File: config.mk
export PLATFORM = ihp-sg13g2
export DESIGN_NAME = load_buffer
export DESIGN_NICKNAME = d
export VERILOG_FILES = /design/src/rtl/lsu_pkg.sv /design/src/rtl/lb_alloc_enc.sv /design/src/rtl/load_buffer.sv
export SDC_FILE = /design/constraint.sdc
export NUM_CORES = 1
export LEC_CHECK = 0
export BUFFER_PORTS_ARGS = -buffer_cell sg13g2_buf_1
export CORE_ASPECT_RATIO = 1.4
export CORE_UTILIZATION = 36
export CTS_BUF_LIST = sg13g2_buf_2
export DETAILED_ROUTE_END_ITERATION = 8
export PLACE_DENSITY = 0.59
export SYNTH_ARGS = -nofsm -noshare
export SYNTH_HDL_FRONTEND = slang
export SYNTH_SLANG_ARGS = --single-unit
File: constraint.sdc
create_clock -name clk -period 9 [get_ports clk]
set_input_delay 1.35 -clock clk [delete_from_list [all_inputs] [get_ports clk]]
set_output_delay 1.35 -clock clk [all_outputs]
set_load 0.01 [all_outputs]
File: src/rtl/lsu_pkg.sv
// Shared types and widths for the load buffer and its ROB-facing buses.
package lsu_pkg;

    localparam int TAGW      = 6;
    localparam int NENT      = 8;
    localparam int IDXW      = $clog2(NENT);
    localparam int ADDRW     = 32;
    localparam int DATAW     = 32;

    // Result bus to the ROB: {tag, data}
    localparam int CDB_W     = TAGW + DATAW;
    // Store report to the ROB: {tag, addr, data}
    localparam int ST2ROB_W  = TAGW + ADDRW + DATAW;
    // Issue request as seen by the buffer: {store, tag, addr}
    localparam int LSU_REQ_W = 1 + TAGW + ADDRW;

    typedef struct packed {
        logic [TAGW-1:0]  tag;
        logic [DATAW-1:0] data;
    } cdb_t;

    typedef struct packed {
        logic [TAGW-1:0]  tag;
        logic [ADDRW-1:0] addr;
        logic [DATAW-1:0] data;
    } st2rob_t;

    typedef struct packed {
        logic             store;
        logic [TAGW-1:0]  tag;
        logic [ADDRW-1:0] addr;
    } lsu_req_t;

endpackage

File: src/rtl/lb_alloc_enc.sv
// Lowest-free-slot finder for the load buffer. Slot 0 means "no entry",
// so only slots 1..NENT-1 are candidates.
module lb_alloc_enc #(
    parameter int NENT = 8
) (
    input  logic [NENT-1:1]         free_vec,
    output logic [$clog2(NENT)-1:0] idx,
    output logic                    none
);

    localparam int IW = $clog2(NENT);

    // Scan high to low so the last hit, i.e. the lowest free slot, wins
    always_comb begin
        idx  = '0;
        none = 1'b1;
        for (int i = NENT - 1; i >= 1; i--) begin
            if (free_vec[i]) begin
                idx  = IW'(i);
                none = 1'b0;
            end
        end
    end

endmodule

File: src/rtl/load_buffer.sv
// Load/store execution unit paired with the ROB. Loads occupy a slot until
// the ROB commits them, and committed stores are snooped so that a load
// which read memory before an older store landed is flagged as stale.
module load_buffer #(
    parameter int NENT = 8,
    parameter int TAGW = 6
) (
    input  logic                        clk,
    input  logic                        reset,
    input  logic                        kill,
    input  logic                        lsu_valid,
    output logic                        lsu_ready,
    input  logic                        lsu_store,
    input  logic [TAGW-1:0]             lsu_tag,
    input  logic [31:0]                 lsu_addr,
    input  logic [31:0]                 lsu_data,
    output logic [31:0]                 dmem_raddr,
    input  logic [31:0]                 dmem_rdata,
    output logic [lsu_pkg::CDB_W-1:0]   cdb3,
    output logic                        loadbuf_en,
    output logic [$clog2(NENT)-1:0]     loadbuf_free_entry,
    output logic [lsu_pkg::ST2ROB_W-1:0] store2rob,
    input  logic                        dmem_we,
    input  logic [31:0]                 store_addr,
    input  logic [$clog2(NENT)-1:0]     loadbuf_commit_entry,
    output logic                        misload
);

    import lsu_pkg::*;

    localparam int IW = $clog2(NENT);

    // Per-slot state; bit/element 0 is never set since slot 0 means "none"
    logic [NENT-1:0] busy_q, busy_d;
    logic [NENT-1:0] stale_q, stale_d;
    logic [29:0]     addr_q [NENT];
    logic [29:0]     addr_d [NENT];

    logic [IW-1:0]   alloc_idx;
    logic            alloc_none;
    logic            issue_ok;
    logic            load_acc;
    logic            store_acc;
    lsu_req_t        req;

    // Result and store stages, one cycle behind issue
    logic            ld_valid_q;
    logic [TAGW-1:0] ld_tag_q;
    logic [IW-1:0]   ld_slot_q;
    st2rob_t         st_q;
    cdb_t            cdb_out;

    assign req.store = lsu_store;
    assign req.tag   = lsu_tag;
    assign req.addr  = lsu_addr;

    lb_alloc_enc #(
        .NENT (NENT)
    ) u_alloc (
        .free_vec (~busy_q[NENT-1:1]),
        .idx      (alloc_idx),
        .none     (alloc_none)
    );

    // Ready depends only on registered occupancy, so a slot freed by a
    // commit is not visible to issue until the following cycle.
    assign lsu_ready  = |(~busy_q[NENT-1:1]);
    assign issue_ok   = lsu_valid && lsu_ready && !kill;
    assign load_acc   = issue_ok && !req.store && !alloc_none;
    assign store_acc  = issue_ok && req.store;
    assign dmem_raddr = load_acc ? req.addr : 32'h0;

    assign misload = (loadbuf_commit_entry != '0)
                  && busy_q[loadbuf_commit_entry]
                  && stale_q[loadbuf_commit_entry];

    // Slot bookkeeping: snoop, then allocate, then commit, then kill, so that
    // later effects override earlier ones in the same cycle
    always_comb begin
        busy_d  = busy_q;
        stale_d = stale_q;
        addr_d  = addr_q;

        if (dmem_we) begin
            for (int i = 1; i < NENT; i++) begin
                if (busy_q[i] && (addr_q[i] == store_addr[31:2])) begin
                    stale_d[i] = 1'b1;
                end
            end
        end

        if (load_acc) begin
            busy_d[alloc_idx]  = 1'b1;
            addr_d[alloc_idx]  = req.addr[31:2];
            stale_d[alloc_idx] = dmem_we && (req.addr[31:2] == store_addr[31:2]);
        end

        if (loadbuf_commit_entry != '0) begin
            busy_d[loadbuf_commit_entry]  = 1'b0;
            stale_d[loadbuf_commit_entry] = 1'b0;
        end

        if (kill) begin
            busy_d  = '0;
            stale_d = '0;
        end

        busy_d[0]  = 1'b0;
        stale_d[0] = 1'b0;
    end

    // Slot state register
    always_ff @(posedge clk or posedge reset) begin
        if (reset) begin
            busy_q  <= '0;
            stale_q <= '0;
            for (int i = 0; i < NENT; i++) begin
                addr_q[i] <= '0;
            end
        end else begin
            busy_q  <= busy_d;
            stale_q <= stale_d;
            for (int i = 0; i < NENT; i++) begin
                addr_q[i] <= addr_d[i];
            end
        end
    end

    // Result and store stages; an issue dropped by kill never enters them
    always_ff @(posedge clk or posedge reset) begin
        if (reset) begin
            ld_valid_q <= 1'b0;
            ld_tag_q   <= '0;
            ld_slot_q  <= '0;
            st_q       <= '0;
        end else begin
            ld_valid_q <= load_acc;
            if (load_acc) begin
                ld_tag_q  <= req.tag;
                ld_slot_q <= alloc_idx;
            end else begin
                ld_tag_q  <= '0;
                ld_slot_q <= '0;
            end
            if (store_acc) begin
                st_q.tag  <= req.tag;
                st_q.addr <= req.addr;
                st_q.data <= lsu_data;
            end else begin
                st_q <= '0;
            end
        end
    end

    // The RAM answers one cycle after the address, aligning with the stage
    always_comb begin
        cdb_out = '0;
        if (ld_valid_q) begin
            cdb_out.tag  = ld_tag_q;
            cdb_out.data = dmem_rdata;
        end
    end

    assign cdb3               = cdb_out;
    assign loadbuf_en         = ld_valid_q;
    assign loadbuf_free_entry = ld_slot_q;
    assign store2rob          = st_q;

endmodule

==> run metrics, run 1 <==
DRC errors left=0; Max Clock Skew=32.0 ps; RSZ-0062 raised after global routing=no; pins over their fanout limit=1; CTS-repair resized insts=0; post-synthesis cell type count=30; Nets=1726; Final Max Tran Viols=0; sequential area share after synthesis=56.1%; clock slew seen by the registers of the worst setup and hold paths=50 ps; P_sw=507 uW; CTS Sinks=304; TritonCTS clock tree=built; die width=265 um; Yosys top cell by area=dfrbpq_1; # Max-Cap Violations=0; peak supply drop=0.00159 V; Cells after Synth=1192; Routed Metal3 length=30.5 mm; worst path required time=7650 ps; Ports=289; syn avg cell area=22.3 sq um; Num CTS Buffers=85; Metal4 WL=1.82 mm; Root Driver=buf_2; Setup WS pre-CTS=4700 ps; height of the die=356 um; final hold vios=0; setup violators final=0; CP Capture Type=output pin; Primary FF master, synth=dfrbpq_1; GPL Wtd Cong=0.509; gr ovfl total=0; hold buffer count at CTS=0; die area=0.0943 sq mm; DRT iter0 DRCs=553; Cell Int Power=2.22 mW; post-DR wirelength/cell=41.7 um; Post-CTS Setup Bufs=0; First-pass DRT Iterations=4; TAP cells=0; wl on Metal2=35.4 mm; first-pass GRT wire length=95.4 mm; Comb pwr share=8.4%; worst min-delay path category=flop to flop; Startpoint Class=input port; most common cell after layout, fill and taps aside=buf_1; setup ws final=4790 ps; leakage power=2840 nW; vias per cell=6.15; top cells by area, synth=dfrbpq_1 (56%), mux2_1 (15%), xnor2_1 (9.6%), and2_1 (5.1%), xor2_1 (3.6%); most frequent CP cell=buf_1; Post-Syn Area=0.0266 sq mm; Reg power frac=70.6%; critical path peak fanout=8; global-route usage over all layers=9.34%; status=complete, but fails checks; IO buf count=286; FP Rows=84; DP Wirelength=53.6 mm; Yosys top cell area share=56.1%; Final min period=4210 ps; Slew headroom=68.8%; CTS H-tree depth=4; Starting Density=36.5%; filler cell count=4411; DR vias=10000; final setup TNS=0 ps; failing checks=fanout limit; CTS Buffer Depth=3; PwrDens=92.6 mW/mm^2; cell at the slowest stage of the critical path=nor2b_1; r2r setup slk=6640 ps; crit share post-route=46.8%; routed wire length=67.8 mm; Clock Latency Late Sink=540 ps; clock power share=21.0%; Sw Ratio=18.6%; Final ANT Viol Nets=0; CP Class=input port to output pin; Core Footprint=0.0727 sq mm; most frequent cells in the layout=buf_1 (419), dfrbpq_1 (304), mux2_1 (213); Max Fclk=0.237 GHz; Critical Path, Cell by Cell=buf_1 -> nor3_1 -> nor2b_1 -> buf_1 -> buf_1 -> buf_1 -> and2_1 -> buf_1; hold depth=1; largest net degree at the start of global routing=17; R2R depth=6; initial antenna violation count=0; CP arrival=2860 ps; Mapped Nets=1335; FF+latch count, synth=304; vias in the first global route=10900; worst slew pin tran=782 ps; synth-to-layout area growth=10.8%; Synthesis Warnings=1; slowest stage delay, CP=290 ps; share of layout cells above drive strength 1=6.33%; Antenna diodes=0
## path summary, 6_finish.rpt
kind                                      endpoint                   start
max                                 dmem_raddr[25]                    kill
min                         addr_q[88]$_DFFE_PP0P_  addr_q[88]$_DFFE_PP0P_
max reg2reg                 addr_q[29]$_DFFE_PP0P_     busy_q[1]$_DFF_PP0_
min reg2reg                 addr_q[88]$_DFFE_PP0P_  addr_q[88]$_DFFE_PP0P_
max in group asynchronous  store2rob[65]$_DFF_PP0_                   reset
min in group asynchronous  addr_q[165]$_DFFE_PP0P_                   reset
## worst max-delay path, delay by kind of cell
kind,cells,cell delay [ps]
buffers and inverters,5,920
and+or+nand+nor,3,590
## synthesized netlist by cell type (all sizes together) (4+ instances only)
cell / n
inv: 13
nor2b: 7
a221oi: 8
xor2: 65
buf: 115
nor3: 4
o21ai: 5
and2: 149
nor4: 30
mux2: 213
xnor2: 175
nor2: 13
a21oi: 6
nand4: 45
nand3: 17
a21o: 4
dfrbpq: 304
nand2: 10
## power groups by stage
stage          combinational, mW  clock, mW  sequential, mW
2_1_floorplan              0.142          0            1.98
3_5_place_dp               0.232          0            1.95
4_1_cts                    0.233      0.569            1.92
6_report                   0.230      0.572            1.92
5_1_grt                    0.251      0.633            1.92
3_3_place_gp               0.231          0            1.95
## cell type report
class / count / area [sq um] / share of cell area (%)
multi-input cells: 760 / 10400 / 35.2
clock inverters: 34 / 189 / 0.641
inverters: 13 / 70.8 / 0.240
flip-flops and latches: 304 / 14900 / 50.6
repair buffers: 419 / 3040 / 10.3
clock buffers: 97 / 880 / 2.99
## state kept, by name (all words and copies together), names as in the netlist
signal and cells:
ld_tag_q 6, busy_q 7, stale_q 7, loadbuf_free_entry 3, loadbuf_en 1, store2rob 70
addr_q 210
## kinds of logic (layout without fill, tap and decap cells)
logic type	after synthesis	count (layout)	synth area share (%)
flip-flops	304	304	56.1
buffers and inverters	128	563	4.97
multiplexers	214	214	14.7
AO/OA/AOI/OAI	25	25	1.09
XOR/XNOR	240	240	13.1
AND/OR/NAND/NOR	281	281	10.1
## stage by stage
step | area [sq um] | utilization, % | cells | power [mW] | hold slack (ps)
floorplan | 26600 | - | 1192 | 2.12 | 302
global placement | 28400 | 39.0 | 1496 | 2.18 | 316
detailed placement | 28400 | 39.0 | 1496 | 2.19 | 318
CTS | 29400 | 40.5 | 1627 | 2.73 | 332
global route | 29400 | 40.5 | 1627 | 2.81 | 339
finish | 29400 | 40.5 | 1627 | 2.73 | 330
## layer usage
layer	vias up	share of wire, %	GRT usage (%)
Metal1	5038	-	-
Metal2	4782	52	23.0
Metal3	187	45	14.8
Metal4	0	2.7	0.279
Metal5	-	0	0
(Power assumes the default switching activity.)
==> inputs of run 2 (changes only) <==
PLACE_DENSITY = 0.62   (was 0.59)
clock period = 3.81 ns   (was 9 ns; I/O delays follow)
==> run 2 against run 1 <==
Compared with the run above:
- the flow still finishes with violations (fanout limit)
- register-to-register slack worse by 5000 ps
- power up 140%
- largest cell class unchanged
- combinational power up 140%
- critical endpoint is now dmem_raddr[11]
- clock power up 140%
- final area up 0.29%
==> run metrics, run 2 (same netlist as run 1, synthesis figures left out) <==
clock slew seen by the registers of the worst setup and hold paths=60 ps (was 50 ps); max reg flops=210 (unchanged); Starting Density=36.5% (unchanged); final hold vios=0 (unchanged); largest net degree at the start of global routing=17 (unchanged); leakage power=2830 nW (was 2840 nW); DRC errors left=0 (unchanged); global-route usage over all layers=9.29% (was 9.34%); worst min-delay path category=input port to flop (was flop to flop); Startpoint Class=flop (was input port); # Max-Cap Violations=0 (unchanged); P_sw=1.19 mW (was 507 uW); TAP cells=0 (unchanged); Num CTS Buffers=84 (was 85); RSZ-0062 raised after global routing=no (unchanged); Metal3 Usage GRT=14.5% (was 14.8%); Max Fclk=0.383 GHz; routed wire length=67.6 mm (was 67.8 mm); Setup WS pre-CTS=1210 ps (was 4700 ps); IO buf count=286 (unchanged); CTS Sinks=304 (unchanged); Slew headroom=66.9% (was 68.8%); Core Footprint=0.0727 sq mm (unchanged); CTS Buffer Depth=3 (unchanged); Ports=289 (unchanged); vias per cell=6.16 (was 6.15); clock power share=21.0% (about the same); die width=265 um (unchanged); Post-CTS Setup Bufs=0 (unchanged); non-filler instance count after layout=1636 (was 1627); worst slew pin tran=830 ps (was 782 ps); CP Class=flop to output pin (was input port to output pin); PwrDens=218 mW/mm^2 (was 92.6 mW/mm^2); Max Clock Skew=37.1 ps (was 32.0 ps); height of the die=356 um (unchanged); CP arrival=2040 ps (was 2860 ps); hold slack=164 ps (was 330 ps); CTS-repair resized insts=0 (unchanged); final setup TNS=0 ps (unchanged); Cell Int Power=5.24 mW (was 2.22 mW); gr ovfl total=0 (unchanged); die area=0.0943 sq mm (unchanged); DR vias=10100 (was 10000); gr busiest metal=Metal2 (unchanged); setup ws final=1200 ps (was 4790 ps); Nets=1731 (was 1726); TritonCTS clock tree=built (unchanged); FP Rows=84 (unchanged); Final min period=2610 ps; most frequent cells in the layout=buf_1 (421), dfrbpq_1 (304), mux2_1 (213) (was buf_1 (419), dfrbpq_1 (304), mux2_1 (213)); Reg power frac=70.6% (about the same); pins over their fanout limit=1 (unchanged); initial antenna violation count=0 (unchanged); CP Capture Type=output pin (unchanged); Metal2 usage in global routing=23.3% (was 23.0%); post-DR wirelength/cell=41.3 um (was 41.7 um); first-pass GRT wire length=94.8 mm (was 95.4 mm); Antenna diodes=0 (unchanged); DRT iter0 DRCs=579 (was 553); crit share post-route=68.5%; Final Max Tran Viols=0 (unchanged); Clock Latency Late Sink=550 ps (was 540 ps); setup violators final=0 (unchanged); peak supply drop=0.00688 V (was 0.00159 V); cell count after placement=1502 (was 1496); worst path required time=3240 ps (was 7650 ps); Sw Ratio=18.5% (was 18.6%); Comb pwr share=8.4% (about the same); failing checks=fanout limit (unchanged); status=complete, but fails checks (unchanged); Total Power=6.44 mW (was 2.73 mW); most common cell after layout, fill and taps aside=buf_1 (unchanged); hold buffer count at CTS=0 (unchanged); DP Wirelength=53.8 mm (was 53.6 mm); Largest Register=addr_q (unchanged); vias in the first global route=10800 (was 10900); Root Driver=buf_2 (unchanged); GPL Wtd Cong=0.536 (was 0.509); critical path peak fanout=8 (unchanged); share of layout cells above drive strength 1=7.03% (was 6.33%); Final ANT Viol Nets=0 (unchanged); grt Metal4 use=0.135% (was 0.279%); synth-to-layout area growth=11.1% (was 10.8%); CTS H-tree depth=4 (unchanged); First-pass DRT Iterations=4 (unchanged)
-- run 2: cell type report --
class / instances / area [sq um]
multi-input combinational: 760 / 10400
clock buffer: 97 / 880
inverter: 13 / 72.6
timing repair buffer: 425 / 3090
clock inverter: 37 / 221
sequential: 304 / 14900
fill: 4414 / 43200
-- run 2: metal layers --
layer	up-vias	share of wire [%]	wire (um)
Metal3	151	45	30400
Metal5	-	0.037	25
Metal4	2	2.1	1400
Metal1	5062	-	-
Metal2	4869	53	35800
-- run 2: through the flow --
stage	utilization, %	area [sq um]
after global routing	40.6	29500
after detailed placement	39.1	28400
after CTS	40.6	29500
after floorplan	-	26600
after global placement	39.1	28400
final	40.6	29500
-- run 2: critical path: stages, from the launching register on --
cell	delay (ps)
dfrbpq_1	310
nand2_2	130
nor3_1	210
nor2b_1	140
buf_1	270
buf_1	240
and2_1	120
buf_1	80
-- run 2: worst paths after layout --
check | from | end | slack, ps | cells after the start
max | busy_q[2]$_DFF_PP0_ | dmem_raddr[11] | 1200 | 7
min | lsu_data[25] | store2rob[25]$_DFF_PP0_ | 160 | 2
min in group asynchronous | reset | addr_q[138]$_DFFE_PP0P_ | 310 | 2
max reg2reg | busy_q[1]$_DFF_PP0_ | addr_q[47]$_DFFE_PP0P_ | 1650 | 5
max in group asynchronous | reset | stale_q[4]$_DFF_PP0_ | 2450 | 6
min reg2reg | addr_q[83]$_DFFE_PP0P_ | addr_q[83]$_DFFE_PP0P_ | 330 | 1
-- run 2: power by group through the flow --
stage / Combinational (mW) / Sequential, mW / Clock, mW
global route: 0.591 / 4.54 / 1.50
CTS: 0.547 / 4.54 / 1.35
finish: 0.542 / 4.54 / 1.35
floorplan: 0.336 / 4.63 / 0
detailed placement: 0.544 / 4.62 / 0
global placement: 0.541 / 4.61 / 0
